This run uses the ASAP7 PDK with modified .lib files. The gates' delay, capacitance and power values were changed, so the results differ from those of the original ASAP7. The other PDK files (.lef, .gds, wire RC) are unchanged.

==> config.mk <==
export PLATFORM = asap7
export DESIGN_NAME = field_canon_buf_flat
export DESIGN_NICKNAME = d
export VERILOG_FILES = /design/src/rtl/field_canon_buf_if.sv /design/src/rtl/field_canon_buf.sv /design/src/flat_wrapper.sv
export SDC_FILE = /design/constraint.sdc
export NUM_CORES = 2
export LEC_CHECK = 0
export BC_NLDM_LIB_FILES = /design/modified/asap7sc7p5t_AO_RVT_FF_nldm_211120.lib /design/modified/asap7sc7p5t_INVBUF_RVT_FF_nldm_220122.lib /design/modified/asap7sc7p5t_OA_RVT_FF_nldm_211120.lib /design/modified/asap7sc7p5t_SIMPLE_RVT_FF_nldm_211120.lib /design/modified/asap7sc7p5t_SEQ_RVT_FF_nldm_220123.lib
export BUFFER_PORTS_ARGS = -buffer_cell BUFx2_ASAP7_75t_R
export CORE_UTILIZATION = 30
export CORNER = BC
export DETAILED_ROUTE_END_ITERATION = 10
export PLACE_DENSITY = 0.52
export RECOVER_POWER = 25
export SLEW_MARGIN = 20
export SYNTH_ARGS = -nofsm -noshare
export SYNTH_HDL_FRONTEND = slang
export SYNTH_SLANG_ARGS = --single-unit
==> constraint.sdc <==
# times in ps, capacitances in fF
create_clock -name clk -period 6330 [get_ports clk]
set_input_delay 316.5 -clock clk [delete_from_list [all_inputs] [get_ports clk]]
set_output_delay 316.5 -clock clk [all_outputs]
set_load 2 [all_outputs]
==> src/rtl/field_canon_buf_if.sv <==
// Producer/consumer bundle for the canonicalising result buffer.
// The master side drives results and pops; the slave side is the buffer.
interface field_canon_buf_if #(
  parameter int WIDTH = 255,
  parameter int DEPTH = 4
);
  logic                     in_valid;
  logic [WIDTH-1:0]         in_data;
  logic                     flush;
  logic                     out_valid;
  logic                     out_ready;
  logic [WIDTH-1:0]         out_data;
  logic [$clog2(DEPTH):0]   count;
  logic                     overflow;

  modport master (
    output in_valid, in_data, flush, out_ready,
    input  out_valid, out_data, count, overflow
  );

  modport slave (
    input  in_valid, in_data, flush, out_ready,
    output out_valid, out_data, count, overflow
  );
endinterface

==> src/rtl/field_canon_buf.sv <==
// Maps [0, 2^255) multiplier results into [0, 2^255-19); 2 cycles in_valid -> out_valid.
// Backpressure via out_ready only: input cannot stall, so a full FIFO drops and sets sticky overflow.
module field_canon_buf #(
  parameter int WIDTH = 255,
  parameter int DEPTH = 4
) (
  input logic            clk,
  input logic            rst,
  field_canon_buf_if.slave bus
);
  localparam int AW = $clog2(DEPTH);
  localparam int CW = AW + 1;
  // p = 2^WIDTH - 19, held one bit wider so the compare/subtract cannot wrap
  localparam logic [WIDTH:0] P_EXT = {1'b0, {WIDTH{1'b1}}} - (WIDTH+1)'(18);

  logic [WIDTH:0]   in_ext;
  logic [WIDTH:0]   in_sub;
  logic [WIDTH-1:0] canon;

  logic             s1_valid;
  logic [WIDTH-1:0] s1_data;

  logic [WIDTH-1:0] mem [DEPTH];
  logic [AW-1:0]    wr_ptr;
  logic [AW-1:0]    rd_ptr;
  logic [CW-1:0]    count;
  logic             overflow;

  logic             full;
  logic             pop;
  logic             push;

  always_comb begin
    in_ext = {1'b0, bus.in_data};
    in_sub = in_ext - P_EXT;
    canon  = (in_ext >= P_EXT) ? in_sub[WIDTH-1:0] : bus.in_data;
  end

  always_ff @(posedge clk or posedge rst) begin
    if (rst) begin
      s1_valid <= 1'b0;
      s1_data  <= '0;
    end else if (bus.flush) begin
      s1_valid <= 1'b0;
    end else begin
      s1_valid <= bus.in_valid;
      if (bus.in_valid) begin
        s1_data <= canon;
      end
    end
  end

  assign full = (count == CW'(DEPTH));
  assign pop  = bus.out_valid & bus.out_ready;
  // A full FIFO still accepts when the head leaves on the same edge
  assign push = s1_valid & ~bus.flush & (~full | pop);

  always_ff @(posedge clk or posedge rst) begin
    if (rst) begin
      for (int i = 0; i < DEPTH; i++) begin
        mem[i] <= '0;
      end
    end else if (push) begin
      mem[wr_ptr] <= s1_data;
    end
  end

  always_ff @(posedge clk or posedge rst) begin
    if (rst) begin
      wr_ptr   <= '0;
      rd_ptr   <= '0;
      count    <= '0;
      overflow <= 1'b0;
    end else if (bus.flush) begin
      wr_ptr   <= '0;
      rd_ptr   <= '0;
      count    <= '0;
      overflow <= 1'b0;
    end else begin
      if (push) begin
        wr_ptr <= wr_ptr + AW'(1);
      end
      if (pop) begin
        rd_ptr <= rd_ptr + AW'(1);
      end
      if (push && !pop) begin
        count <= count + CW'(1);
      end else if (pop && !push) begin
        count <= count - CW'(1);
      end
      if (s1_valid && full && !pop) begin
        overflow <= 1'b1;
      end
    end
  end

  assign bus.out_valid = (count != '0);
  assign bus.out_data  = mem[rd_ptr];
  assign bus.count     = count;
  assign bus.overflow  = overflow;
endmodule

==> src/flat_wrapper.sv <==
// flat-port wrapper written by rule: the top's interface ports become plain ports
module field_canon_buf_flat 
#(
  parameter int WIDTH = 255,
  parameter int DEPTH = 4
)
  (clk, rst, bus_in_valid, bus_in_data, bus_flush, bus_out_ready, bus_out_valid, bus_out_data, bus_count, bus_overflow);
  field_canon_buf_if #(.WIDTH(WIDTH), .DEPTH(DEPTH)) bus_i ();
  input logic clk;
  input logic rst;
  input wire logic [$bits(bus_i.in_valid)-1:0] bus_in_valid;
  input wire logic [$bits(bus_i.in_data)-1:0] bus_in_data;
  input wire logic [$bits(bus_i.flush)-1:0] bus_flush;
  input wire logic [$bits(bus_i.out_ready)-1:0] bus_out_ready;
  output wire logic [$bits(bus_i.out_valid)-1:0] bus_out_valid;
  output wire logic [$bits(bus_i.out_data)-1:0] bus_out_data;
  output wire logic [$bits(bus_i.count)-1:0] bus_count;
  output wire logic [$bits(bus_i.overflow)-1:0] bus_overflow;
  assign bus_i.in_valid = bus_in_valid;
  assign bus_i.in_data = bus_in_data;
  assign bus_i.flush = bus_flush;
  assign bus_i.out_ready = bus_out_ready;
  assign bus_out_valid = bus_i.out_valid;
  assign bus_out_data = bus_i.out_data;
  assign bus_count = bus_i.count;
  assign bus_overflow = bus_i.overflow;
  field_canon_buf #(.WIDTH(WIDTH), .DEPTH(DEPTH)) u_core (.clk(clk), .rst(rst), .bus(bus_i));
endmodule
==> asap7_excerpts/config.mk <==
# From asap7/config.mk (excerpt)
# A value set with ?= is a default, which the design's own settings replace.
export DONT_USE_CELLS          = *x1p*_ASAP7* *xp*_ASAP7*
export DONT_USE_CELLS          += SDF* ICG*
export PLACE_DENSITY ?= 0.60
export MIN_ROUTING_LAYER       ?= M2
export MIN_CLK_ROUTING_LAYER   ?= M4
export MAX_ROUTING_LAYER       ?= M7
==> asap7_excerpts/tech.lef <==
# From asap7/lef/asap7_tech_1x_201209.lef (excerpt)
LAYER M2
  TYPE ROUTING ;
  DIRECTION HORIZONTAL ;
  WIDTH 0.018 ;
  PITCH 0.045 0.036 ;
END M2
LAYER M3
  TYPE ROUTING ;
  DIRECTION VERTICAL ;
  PITCH 0.036 ;
  WIDTH 0.018 ;
END M3
LAYER M4
  TYPE ROUTING ;
  DIRECTION HORIZONTAL ;
  PITCH 0.048 ;
  WIDTH 0.024 ;
END M4
LAYER M5
  TYPE ROUTING ;
  DIRECTION VERTICAL ;
  PITCH 0.048 ;
  WIDTH 0.024 ;
END M5
LAYER M6
  TYPE ROUTING ;
  DIRECTION HORIZONTAL ;
  PITCH 0.064 ;
  WIDTH 0.032 ;
END M6
LAYER M7
  TYPE ROUTING ;
  DIRECTION VERTICAL ;
  PITCH 0.064 ;
  WIDTH 0.032 ;
  TYPE ROUTING ;
  DIRECTION VERTICAL ;
END M7
# From asap7/lef/asap7sc7p5t_28_R_1x_220121a.lef (excerpt)
SITE asap7sc7p5t
  CLASS CORE ;
  SIZE 0.054 BY 0.270 ;
END asap7sc7p5t
==> asap7_excerpts/setRC.tcl <==
# From asap7/setRC.tcl (excerpt)
# kohm/um and fF/um, for estimates until the routed wires are extracted.
set_layer_rc -layer M2 -resistance 4.62311E-02 -capacitance 1.84542E-01
set_layer_rc -layer M3 -resistance 3.63251E-02 -capacitance 1.53955E-01
set_layer_rc -layer M4 -resistance 2.03083E-02 -capacitance 1.89434E-01
set_layer_rc -layer M5 -resistance 1.93005E-02 -capacitance 1.71593E-01
set_layer_rc -layer M6 -resistance 1.18619E-02 -capacitance 1.76146E-01
set_layer_rc -layer M7 -resistance 1.25311E-02 -capacitance 1.47030E-01
set_wire_rc -signal -resistance 3.23151E-02 -capacitance 1.73323E-01
set_wire_rc -clock -resistance 5.13971E-02 -capacitance 1.44549E-01
==> asap7_excerpts/modified/cells.lib <==
/* modified .lib: these are not the original PDK's values */
/* An excerpt, not the whole library; the values are the modified ones that the flow read. It holds,
   for a selection of cell families, the type with the most instances after synthesis. Some cells of
   the worst setup path after synthesis are included. Some of that path's arcs have their delay
   table, with only the index points near the path's slews and loads. Of an arc's conditions, only
   those that set its delay on the path are kept. The other tables are samples, cut to their first
   index points. Units and nominal conditions, the same in each file, are given once. Other cells,
   attributes and tables are omitted. */
/* /design/modified/asap7sc7p5t_AO_RVT_FF_nldm_211120.lib (modified) */
library (asap7sc7p5t_AO_RVT_FF_nldm_211120) {
  delay_model : table_lookup;
  capacitive_load_unit (1,ff);
  leakage_power_unit : "1pW";
  time_unit : "1ps";
  voltage_unit : "1V";
  nom_voltage : 0.77;
  lu_table_template (delay_template_7x7_x1) {
    variable_1 : input_net_transition;
    variable_2 : total_output_net_capacitance;
  }
  cell (AO21x1_ASAP7_75t_R) {
    area : 0.08748;
    leakage_power () {
      value : 77.0942;
    }
    pin (Y) {
      direction : output;
      function : "(A1 * A2) + (B)";
    }
    pin (A1) {
      direction : input;
      capacitance : 0.663409;
    }
    pin (A2) {
      direction : input;
      capacitance : 0.678565;
    }
    pin (B) {
      direction : input;
      capacitance : 0.678875;
    }
  }
  cell (AO22x1_ASAP7_75t_R) {
    area : 0.13122;
    pin (Y) {
      direction : output;
      function : "(A1 * A2) + (B1 * B2)";
      timing () {
        related_pin : "B1";
        timing_sense : positive_unate;
        timing_type : combinational;
        when : "(!A1 * A2 * B2)";
        cell_fall (delay_template_7x7_x1) {
          index_1 ("5, 10");
          index_2 ("0.72, 1.44");
          values ( \
            "9.48848, 10.7439", \
            "10.2307, 11.4836" \
          );
        }
      }
    }
    pin (A1) {
      direction : input;
      capacitance : 0.444179;
    }
    pin (A2) {
      direction : input;
      capacitance : 0.48267;
    }
    pin (B1) {
      direction : input;
      capacitance : 0.47025;
    }
    pin (B2) {
      direction : input;
      capacitance : 0.498758;
    }
  }
}
/* /design/modified/asap7sc7p5t_INVBUF_RVT_FF_nldm_220122.lib (modified) */
library (asap7sc7p5t_INVBUF_RVT_FF_nldm_211120) {
  lu_table_template (delay_template_7x7_x1) {
    variable_1 : input_net_transition;
    variable_2 : total_output_net_capacitance;
  }
  cell (BUFx2_ASAP7_75t_R) {
    area : 0.0729;
    leakage_power () {
      value : 69.5829;
    }
    pin (Y) {
      direction : output;
      function : "A";
      timing () {
        related_pin : "A";
        timing_sense : positive_unate;
        timing_type : combinational;
        cell_fall (delay_template_7x7_x1) {
          index_1 ("5, 10, 20");
          index_2 ("2.88, 5.76, 11.52");
          values ( \
            "8.73908, 10.8758, 14.7633", \
            "9.65726, 11.7775, 15.6639", \
            "11.4125, 13.5342, 17.397" \
          );
        }
      }
    }
    pin (A) {
      direction : input;
      capacitance : 0.732843;
    }
  }
  cell (BUFx3_ASAP7_75t_R) {
    area : 0.08748;
    pin (Y) {
      direction : output;
      function : "A";
      timing () {
        related_pin : "A";
        timing_sense : positive_unate;
        timing_type : combinational;
        cell_fall (delay_template_7x7_x1) {
          index_1 ("10, 20, 40");
          index_2 ("2.88, 5.76, 11.52, 23.04");
          values ( \
            "8.62445, 10.1418, 12.8296, 17.9199", \
            "10.3495, 11.8698, 14.5647, 19.651", \
            "12.9884, 14.576, 17.324, 22.4344" \
          );
        }
      }
    }
    pin (A) {
      direction : input;
      capacitance : 0.880762;
    }
  }
  cell (INVx1_ASAP7_75t_R) {
    area : 0.04374;
    leakage_power () {
      value : 28.0499;
    }
    pin (Y) {
      direction : output;
      function : "!A";
      timing () {
        related_pin : "A";
        timing_sense : negative_unate;
        timing_type : combinational;
        cell_rise (delay_template_7x7_x1) {
          index_1 ("5, 10");
          index_2 ("0.72, 1.44, 2.88");
          values ( \
            "4.7877, 6.60815, 10.1729", \
            "6.15016, 8.15834, 11.707" \
          );
        }
      }
    }
    pin (A) {
      direction : input;
      capacitance : 0.64953;
    }
  }
}
/* /design/modified/asap7sc7p5t_OA_RVT_FF_nldm_211120.lib (modified) */
library (asap7sc7p5t_OA_RVT_FF_nldm_211120) {
  lu_table_template (delay_template_7x7_x1) {
    variable_1 : input_net_transition;
    variable_2 : total_output_net_capacitance;
  }
  power_lut_template (power_template_7x7_x1) {
    variable_1 : input_transition_time;
    variable_2 : total_output_net_capacitance;
  }
  cell (OA21x2_ASAP7_75t_R) {
    area : 0.10206;
    leakage_power () {
      value : 125.497;
    }
    pin (Y) {
      direction : output;
      function : "(A1 * B) + (A2 * B)";
      internal_power () {
        related_pin : "B";
        when : "(!A1 * A2)";
        rise_power (power_template_7x7_x1) {
          index_1 ("5, 10, 20");
          index_2 ("1.44, 2.88");
          values ( \
            "0.274164, 0.286852", \
            "0.266714, 0.27856", \
            "0.260709, 0.269185" \
          );
        }
      }
    }
    pin (A1) {
      direction : input;
      capacitance : 0.760579;
    }
    pin (A2) {
      direction : input;
      capacitance : 0.797643;
    }
    pin (B) {
      direction : input;
      capacitance : 0.782675;
    }
  }
  cell (OA31x2_ASAP7_75t_R) {
    area : 0.2187;
    pin (Y) {
      direction : output;
      function : "(A1 * B1) + (A2 * B1) + (A3 * B1)";
      timing () {
        related_pin : "A3";
        timing_sense : positive_unate;
        timing_type : combinational;
        cell_fall (delay_template_7x7_x1) {
          index_1 ("10, 20");
          index_2 ("2.88, 5.76");
          values ( \
            "18.9355, 22.8305", \
            "21.479, 25.3452" \
          );
        }
      }
    }
    pin (A1) {
      direction : input;
      capacitance : 1.20154;
    }
    pin (A2) {
      direction : input;
      capacitance : 1.20683;
    }
    pin (A3) {
      direction : input;
      capacitance : 1.42519;
    }
    pin (B1) {
      direction : input;
      capacitance : 0.684082;
    }
  }
}
/* /design/modified/asap7sc7p5t_SIMPLE_RVT_FF_nldm_211120.lib (modified) */
library (asap7sc7p5t_SIMPLE_RVT_FF_nldm_250407) {
  lu_table_template (delay_template_7x7) {
    variable_1 : input_net_transition;
    variable_2 : total_output_net_capacitance;
  }
  power_lut_template (power_template_7x7) {
    variable_1 : input_transition_time;
    variable_2 : total_output_net_capacitance;
  }
  cell (AND4x1_ASAP7_75t_R) {
    area : 0.10206;
    cell_leakage_power : 40.7688;
    leakage_power () {
      value : 40.7688;
    }
    pin (Y) {
      direction : output;
      function : "(A * B * C * D)";
    }
    pin (A) {
      direction : input;
      capacitance : 0.874595;
    }
    pin (B) {
      direction : input;
      capacitance : 0.816432;
    }
    pin (C) {
      direction : input;
      capacitance : 0.814108;
    }
    pin (D) {
      direction : input;
      capacitance : 0.837974;
    }
  }
  cell (AND5x1_ASAP7_75t_R) {
    area : 0.11664;
    pin (Y) {
      direction : output;
      function : "(A * B * C * D * E)";
      timing () {
        related_pin : "E";
        timing_sense : positive_unate;
        timing_type : combinational;
        cell_rise (delay_template_7x7) {
          index_1 ("5, 10, 20");
          index_2 ("5.76, 11.52");
          values ( \
            "31.1456, 42.603", \
            "31.606, 43.0623", \
            "32.3347, 43.7905" \
          );
        }
      }
    }
    pin (A) {
      direction : input;
      capacitance : 0.752489;
    }
    pin (B) {
      direction : input;
      capacitance : 0.692982;
    }
    pin (C) {
      direction : input;
      capacitance : 0.691103;
    }
    pin (D) {
      direction : input;
      capacitance : 0.690674;
    }
    pin (E) {
      direction : input;
      capacitance : 0.745339;
    }
  }
  cell (FAx1_ASAP7_75t_R) {
    area : 0.20412;
    cell_leakage_power : 142.521;
    leakage_power () {
      value : 142.521;
    }
    pin (CON) {
      direction : output;
      function : "(!A * !B) + (!A * !CI) + (!B * !CI)";
      timing () {
        related_pin : "A";
        timing_sense : negative_unate;
        timing_type : combinational;
        cell_rise (delay_template_7x7) {
          index_1 ("5, 10");
          index_2 ("0.72, 1.44, 2.88");
          values ( \
            "8.70858, 11.0521, 15.6877", \
            "9.54825, 11.8997, 16.549" \
          );
        }
      }
    }
    pin (SN) {
      direction : output;
      function : "(A * B * !CI) + (A * !B * CI) + (!A * B * CI) + (!A * !B * !CI)";
    }
    pin (A) {
      direction : input;
      capacitance : 2.26804;
    }
    pin (B) {
      direction : input;
      capacitance : 2.4886;
    }
    pin (CI) {
      direction : input;
      capacitance : 1.83293;
    }
  }
  cell (NAND2x1_ASAP7_75t_R) {
    area : 0.08748;
    cell_leakage_power : 73.753;
    leakage_power () {
      value : 73.753;
    }
    pin (Y) {
      direction : output;
      function : "(!A) + (!B)";
      internal_power () {
        related_pin : "B";
        rise_power (power_template_7x7) {
          index_1 ("5, 10");
          index_2 ("0.72, 1.44, 2.88");
          values ( \
            "0.204604, 0.223698, 0.241169", \
            "0.186611, 0.203177, 0.222446" \
          );
        }
      }
    }
    pin (A) {
      direction : input;
      capacitance : 1.30557;
    }
    pin (B) {
      direction : input;
      capacitance : 1.30747;
    }
  }
  cell (NAND3x1_ASAP7_75t_R) {
    area : 0.16038;
    pin (Y) {
      direction : output;
      function : "(!A) + (!B) + (!C)";
      timing () {
        related_pin : "B";
        timing_sense : negative_unate;
        timing_type : combinational;
        cell_fall (delay_template_7x7) {
          index_1 ("10, 20");
          index_2 ("0.72, 1.44, 2.88");
          values ( \
            "4.50947, 5.49448, 7.26315", \
            "5.23545, 6.37743, 8.41038" \
          );
        }
      }
    }
    pin (A) {
      direction : input;
      capacitance : 1.71902;
    }
    pin (B) {
      direction : input;
      capacitance : 1.67217;
    }
    pin (C) {
      direction : input;
      capacitance : 1.61343;
    }
  }
  cell (NOR2x1_ASAP7_75t_R) {
    area : 0.08748;
    cell_leakage_power : 29.8174;
    leakage_power () {
      value : 29.8174;
    }
    pin (Y) {
      direction : output;
      function : "(!A * !B)";
      timing () {
        related_pin : "A";
        timing_sense : negative_unate;
        timing_type : combinational;
        cell_rise (delay_template_7x7) {
          index_1 ("5, 10, 20");
          index_2 ("0.72, 1.44, 2.88");
          values ( \
            "3.5695, 4.56331, 6.50707", \
            "4.21066, 5.23619, 7.18968", \
            "5.03668, 6.2594, 8.43003" \
          );
        }
      }
    }
    pin (A) {
      direction : input;
      capacitance : 1.53611;
    }
    pin (B) {
      direction : input;
      capacitance : 1.55691;
    }
  }
  cell (OR2x2_ASAP7_75t_R) {
    area : 0.08748;
    cell_leakage_power : 87.5752;
    leakage_power () {
      value : 87.5752;
    }
    pin (Y) {
      direction : output;
      function : "(A) + (B)";
    }
    pin (A) {
      direction : input;
      capacitance : 0.752096;
    }
    pin (B) {
      direction : input;
      capacitance : 0.749375;
    }
  }
  cell (OR4x1_ASAP7_75t_R) {
    area : 0.10206;
    pin (Y) {
      direction : output;
      function : "(A) + (B) + (C) + (D)";
      timing () {
        related_pin : "D";
        timing_sense : positive_unate;
        timing_type : combinational;
        cell_fall (delay_template_7x7) {
          index_1 ("5, 10");
          index_2 ("0.72, 1.44");
          values ( \
            "19.6176, 21.8334", \
            "20.2297, 22.444" \
          );
        }
      }
    }
    pin (A) {
      direction : input;
      capacitance : 0.860578;
    }
    pin (B) {
      direction : input;
      capacitance : 0.803875;
    }
    pin (C) {
      direction : input;
      capacitance : 0.802158;
    }
    pin (D) {
      direction : input;
      capacitance : 0.82588;
    }
  }
  cell (TIEHIx1_ASAP7_75t_R) {
    area : 0.04374;
    cell_leakage_power : 1.08971;
    leakage_power () {
      value : 1.08971;
    }
    pin (H) {
      direction : output;
      function : "1";
    }
  }
  cell (XNOR2x2_ASAP7_75t_R) {
    area : 0.16038;
    cell_leakage_power : 106.512;
    leakage_power () {
      value : 106.512;
    }
    pin (Y) {
      direction : output;
      function : "(A * B) + (!A * !B)";
      timing () {
        related_pin : "A";
        timing_sense : non_unate;
        timing_type : combinational;
        cell_rise (delay_template_7x7) {
          index_1 ("5, 10, 20");
          index_2 ("1.44, 2.88");
          values ( \
            "17.8324, 19.7823", \
            "18.826, 20.7806", \
            "20.5651, 22.5172" \
          );
        }
      }
    }
    pin (A) {
      direction : input;
      capacitance : 1.4502;
    }
    pin (B) {
      direction : input;
      capacitance : 1.35922;
    }
  }
}
/* /design/modified/asap7sc7p5t_SEQ_RVT_FF_nldm_220123.lib (modified) */
library (asap7sc7p5t_SEQ_RVT_FF_nldm_220123) {
  lu_table_template (delay_template_7x7) {
    variable_1 : input_net_transition;
    variable_2 : total_output_net_capacitance;
  }
  power_lut_template (passive_power_template_7x1) {
    variable_1 : input_transition_time;
  }
  cell (DFFASRHQNx1_ASAP7_75t_R) {
    area : 0.37908;
    leakage_power () {
      value : 204.018;
    }
    pin (QN) {
      direction : output;
      function : "IQN";
      timing () {
        related_pin : "CLK";
        timing_sense : non_unate;
        timing_type : rising_edge;
        cell_rise (delay_template_7x7) {
          index_1 ("5, 10, 20");
          index_2 ("0.72, 1.44, 2.88");
          values ( \
            "21.4275, 23.476, 26.8571", \
            "22.3062, 24.3606, 27.7434", \
            "23.8767, 25.9313, 29.3138" \
          );
        }
      }
    }
    pin (CLK) {
      direction : input;
      capacitance : 0.52831;
      internal_power () {
        when : "(!D * !RESETN * !SETN * !QN)";
        rise_power (passive_power_template_7x1) {
          index_1 ("5, 10");
          values ( \
            "0.45492, 0.448338" \
          );
        }
      }
    }
    pin (D) {
      direction : input;
      capacitance : 0.6546;
    }
    pin (RESETN) {
      direction : input;
      capacitance : 0.843054;
    }
    pin (SETN) {
      direction : input;
      capacitance : 1.22268;
    }
    ff (IQN,IQNN) {
      clear : "!SETN";
      clocked_on : "CLK";
      next_state : "!D";
      preset : "!RESETN";
    }
  }
}
(results with the modified .lib)
### Word level (Yosys, flattened, before mapping)

Cells that the tools add are included.

| operators by class | value |
|---|---|
| order comparisons | 4 |
| reductions and logical operators | 13 |
| eq/ne operators | 1 |
| bitwise operators | 8 |
| multiplexer cells | 17 |
| add/subtract/negate cells | 5 |

Operator list:

| cell | count |
|---|---|
| $bwmux 1020 | 1 |
| $mux 255 | 4 |
| $bmux 255 s2 | 1 |
| $demux 255 s2 | 1 |
| $ge 255x255->1 const B | 1 |
| $sub 255x255->255 const B | 1 |
| $mux 3 | 3 |
| $mux 2 | 4 |
| $ge 3x3->1 const B | 2 |
| $not 2->3 | 2 |
| $reduce_bool 2->1 | 3 |
| $reduce_bool 3->1 | 2 |
| $logic_and 1x1->1 | 5 |
| $add 2x1->2 const B | 2 |
| $add 3x1->3 const B | 1 |
| $and 1x1->1 | 3 |
| $eq 3x3->1 const B | 1 |
| $lt 3x1->1 const B | 1 |
| $mux 1 | 3 |
| $sub 3x1->3 const B | 1 |
| $logic_not 1->1 | 2 |
| $not 1->1 | 2 |
| $reduce_and 2->1 | 1 |
| $or 1x1->1 | 1 |

| storage, ports and cells | value |
|---|---|
| input bits | 260 |
| register bits | 1284 |

### Depth between registers and ports, before layout

| depth | value |
|---|---|
| depth after elaboration | 9 |
| gate-level depth with buffers | 9 |

### Worst setup path before layout

OpenSTA, ideal clock, no wires.

| timing | value |
|---|---|
| path type | input to register |
| start point | input port bus_in_data[161] |
| end point | register u_core.s1_data[103] |
| path buffers | 2 |
| path slack | 5890.3 ps |
| data arrival time | 437.0 ps |
| cell stages on the path | 8 |
| library setup time | 2.7 ps |
| cell sequence | AND4x1 -> AND5x1 -> NAND3x1 -> OR4x1 -> OA31x2 -> BUFx3 -> BUFx2 -> AO22x1 |

| on the way | value |
|---|---|
| longest elaborated chain between the ends | 2 |

Ends and longest elaborated chain:

| element | line | source |
|---|---|---|
| from (decl) | flat_wrapper.sv:12 | `input wire logic [$bits(bus_i.in_data)-1:0] bus_in_data;` |
| $ge 255x255->1 | field_canon_buf.sv:36 | `canon = (in_ext >= P_EXT) ? in_sub[WIDTH-1:0] : bus.in_data;` |
| $mux 255 | field_canon_buf.sv:36 |  |
| to (signal assigned) | field_canon_buf.sv:48 | `s1_data <= canon;` |
| to (decl) | field_canon_buf.sv:21 | `logic [WIDTH-1:0] s1_data;` |

Every way passes these cells.
A chain may end at the register's enable or synchronous reset.

### Cells and area after synthesis, for the excerpt's cell types

Instances and area:

| cell type | count | total area (um^2) |
|---|---|---|
| NAND2x1 | 1289 | 112.762 |
| DFFASRHQNx1 | 1284 | 486.739 |
| OA21x2 | 1013 | 103.387 |
| INVx1 | 523 | 22.876 |
| BUFx2 | 440 | 32.076 |
| AO21x1 | 263 | 23.007 |
| OR2x2 | 257 | 22.482 |
| AO22x1 | 250 | 32.805 |
| AND4x1 | 96 | 9.798 |
| AND5x1 | 35 | 4.082 |
| BUFx3 | 12 | 1.050 |
| OR4x1 | 11 | 1.123 |
| NOR2x1 | 8 | 0.700 |
| NAND3x1 | 6 | 0.962 |
| XNOR2x2 | 3 | 0.481 |
| OA31x2 | 1 | 0.219 |
| FAx1 | 1 | 0.204 |
| TIEHIx1 | 1 | 0.044 |
| other types (10) | 578 | 66.339 |
| total | 6071 | 921.135 |

### Worst setup path after synthesis, arc by arc

OpenSTA, ideal clock, no wires.

| start of the path | value |
|---|---|
| path type | input to register |
| arrival at the input port | 316.5 ps |

Arc by arc:

| cell type | timing arc | edges | slew at the input (ps) | fanout | output load (fF) | cell delay (ps) | output arrival (ps) |
|---|---|---|---|---|---|---|---|
| AND4x1 | D -> Y | rise -> rise | 0.0 | 1 | 0.75 | 15.2 | 331.7 |
| AND5x1 | E -> Y | rise -> rise | 7.6 | 1 | 1.67 | 23.3 | 354.9 |
| NAND3x1 | B -> Y | rise -> fall | 12.8 | 1 | 0.83 | 4.9 | 359.8 |
| OR4x1 | D -> Y | fall -> fall | 5.8 | 1 | 1.42 | 21.9 | 381.7 |
| OA31x2 | A3 -> Y | fall -> fall | 10.5 | 7 | 5.42 | 22.5 | 404.1 |
| BUFx3 | A -> Y | fall -> fall | 18.1 | 10 | 7.32 | 12.3 | 416.4 |
| BUFx2 | A -> Y | fall -> fall | 8.6 | 10 | 4.65 | 10.7 | 427.1 |
| AO22x1 | B1 -> Y | fall -> fall | 8.2 | 1 | 0.65 | 9.8 | 437.0 |

| end of the path | value |
|---|---|
| data arrival time | 437.0 ps |
| data required time | 6327.3 ps |
| path slack | 5890.3 ps |

(results with the modified .lib)
==> implementation parameters <==
Parameter                              Value

Clocking
  Clock transition time at the flip-flop clock pins of the worst setup and hold paths    13 ps
  Cts hold-fix bufs    0
  H-tree levels    2
  Number of sinks driven by the clock tree    1284
  Root buffer cell    BUFx16f
  Maximum clock insertion buffer count    3
  Post-CTS sizing    0
  Setup bufs post-CTS    0
  Number of buffers created by CTS    60
  Clock tree from TritonCTS    done
  Clock network latency to the later pin of the worst-skew pair    54 ps

Routing
  Sum of routed wire length over all layers    28840 um
  First-pass iteration count of the detailed router    5
  Residual antenna-violating net count after detailed routing    0
  Via/cell ratio    7.973
  DRC violation total after the first TritonRoute iteration    1604
  Routed wire per std cell    3.501 um
  Via count of the routed design    65673
  DRC violations left    0

Critical path
  Data required time of the worst path    6390 ps
  Depth of the worst register-to-register path    8
  CP startpoint kind    input port
  Arrival time worst endpoint    856 ps
  CP dominant cell by count    BUFx2
  Category of cells accounting for the largest share of critical-path delay    buffers and inverters
  Buffers and inverters on the worst path    7
  Critical path capture point type    asynchronous set/reset pin
  CP max FO    110
  Path length in cells of the critical path    7
  Crit-path max cell delay    129 ps
  Critical-path cell list    BUFx2 > INVx1 > BUFx2 > BUFx2 > BUFx2 > BUFx3 > BUFx6f
  CP max stage cell    INVx1
  Critical Setup Path Class    in2async

Timing
  Peak Freq    1.255 GHz
  Number of hold violations in the final report    0
  Measured slew at the worst slew-check pin    561.2 ps
  Final worst path period need    796.5 ps
  Final setup fails    0
  Final clock skew    10.19 ps
  Setup TNS    0 ps
  Post-Route Hold Slack    21.37 ps
  Slew Limit Headroom    -75.38%
  Ratio of final minimum period to clock period    12.58%
  Unrepaired setup endpoints after global routing    false
  Count of final max-slew check failures    412
  Crit path setup slack, layout    5533 ps

Floorplan
  Num rows    204
  Placeable Area    0.003049 mm2
  Top Ports    520
  Initial Utilization    30.21%
  Die area    0.003296 mm2
  Vert. Die Dim    57.41 um
  Die extent in x    57.41 um

Synthesis
  Average footprint of a synthesized cell    0.1517 um2
  Netlist area before placement    921.1 um2
  Count of warnings emitted by yosys    1
  Synth cell types    28
  Proportion of synthesized chip area in sequential cells    52.84%
  Total of flip-flops plus latches after synthesis    1284
  Synthesized instance count    6071

Power
  Total leakage power    506.7 nW
  Peak supply drop    0.4366 mV
  Overall power consumption    1.330 mW
  Fraction of power consumed by the clock network    19.6%
  Sw frac    32.82%
  Internal power    0.8928 mW
  Part of the total power dissipated in combinational logic    36.4%
  Switch Pwr    0.4364 mW
  Power Density    1272 mW/mm2
  Sequential power share    44.1%

Global routing
  Remaining Overflow, GRT    0
  Pin count of the biggest net entering global routing    116
  First-pass GRT wire length    39820 um
  Total global-route track usage    10.12%
  Via count of the first global-routing pass    55207

Finish
  Number of nets at the end of the flow    7836
  FILL cells    14339
  Area of all sequential standard cells    486.7 um2
  Area growth from synthesis to layout    13.48%
  Area of the multi-input gates    378.3 um2
  Number of cells in the finished layout apart from fillers    8237
  Share of layout cells above drive strength 1    29.69%
  Count of inserted antenna diode cells    0

Place
  Final weighted congestion in routability-driven placement    0.5694
  HPWL after detailed placement    19300 um
  Worst-case setup slack after placement    5685 ps
  Buffers on Ports    519
  Total placed cells including tap cells    8110

Worst hold path
  Cell depth of the worst hold path    1
  Class of the tightest hold or removal check    reg2reg

Outcome
  Result of the run    finished with violations
  Violations in the final reports    max-capacitance violations, max-slew violations

Job
  Count of maximum capacitance violations    12
==> layout make-up <==
class | instances | area share, %
clock buffer | 73 | 2.684
sequential | 1284 | 46.57
clock inverter | 37 | 0.4212
tie | 1284 | 5.373
timing repair buffer | 611 | 4.854
multi-input combinational | 3810 | 36.19
inverter | 524 | 2.198
tap | 614 | 1.713
==> cells in the mapped netlist (all sizes together) <==
master     count  share of area [%]
NAND2       1289                 12
OA21        1013                 11
AO22         250                3.6
AND5          35               0.44
OR5            1              0.013
OR2          257                2.4
NOR2           8              0.076
AOI22          1              0.016
XNOR2          3              0.052
AO21         263                2.5
FA             1              0.022
OA211        258                3.3
OA31           1              0.024
AND4          96                1.1
AOI221         2              0.044
AND3          20               0.19
INV          524                2.5
TIEHI          1             0.0047
OR3            5              0.047
NAND3          6               0.10
BUF          452                3.6
AND2          17               0.16
OR4           11               0.12
AOI21         15               0.19
OAI21        258                3.3
DFFASRHQN   1284                 53
==> cell usage in the layout, fill, tap and decap left out, types with 2 or more instances in the layout <==
cell type / n
OR2x2: 257
OR3x1: 5
AO21x1: 263
BUFx16f: 5
AND2x2: 17
BUFx6f: 29
INVx1: 531
BUFx2: 546
AND3x1: 20
OAI21x1: 258
BUFx24: 67
AND5x1: 35
INVx3: 6
OR4x1: 11
OA211x2: 258
INVx11: 2
AO22x1: 250
DFFASRHQNx1: 1284
AOI21x1: 15
NAND2x1: 1289
AOI221x1: 2
NOR2x1: 8
CKINVDCx5p33: 3
XNOR2x2: 3
INVx6: 3
OA21x2: 1013
INVx5: 5
INVx4: 9
BUFx3: 30
AND4x1: 96
TIEHIx1: 1284
NAND3x1: 6
BUFx8: 7
==> power groups by stage <==
stage          Clock [mW]  Combinational, mW  Sequential [mW]
2_1_floorplan           0              0.372            0.626
3_3_place_gp            0              0.481            0.593
3_5_place_dp            0              0.482            0.593
4_1_cts             0.263              0.484            0.587
5_1_grt             0.271              0.506            0.590
6_report            0.260              0.484            0.586
==> path summary, 6_finish.rpt <==
| path | from | to | slack (ps) |
|---|---|---|---|
| max | rst | u_core.s1_data[55] | 5533 |
| min in group asynchronous | rst | u_core.mem[808] | 361 |
| min reg2reg | u_core.mem[513] | u_core.mem[513] | 21 |
| max in group clk | bus_flush | u_core.mem[848] | 5577 |
| min | u_core.mem[513] | u_core.mem[513] | 21 |
| max reg2reg | u_core.bus.count[1] | u_core.mem[847] | 5807 |
==> logic make-up (layout without fill, tap and decap cells) <==
group	count (synthesis)	in the layout	share of synthesized area [%]
flops	1284	1284	52.84
xor+xnor	3	3	0.05223
other cells	1	1284	0.004748
fa+ha+maj	1	1	0.02216
buf+inv	976	1245	6.086
compound gates	2061	2061	24.09
simple gates	1745	1745	16.90
==> per-stage QoR <==
step	util, %	instance area, um2
3_3_place_gp	33.10	1009
2_1_floorplan	-	977.3
5_1_grt	34.29	1045
6_report	34.29	1045
3_5_place_dp	33.11	1009
4_1_cts	34.18	1042
==> flip-flops by register name, summed over array words and instances, names as in the netlist <==
name / cells
u_core.bus.count: 3
u_core.bus.overflow: 1
u_core.s1_data: 255
u_core.rd_ptr: 2
u_core.mem: 1020
u_core.wr_ptr: 2
u_core.s1_valid: 1
==> per-layer routing <==
metal  wire (um)  global-route usage [%]
M6             0                       0
M5           546                   1.285
M2         11140                   24.10
M4          3202                   3.633
M3         13950                   20.48
M7             0                       0
Power figures use the tool's default switching activity.
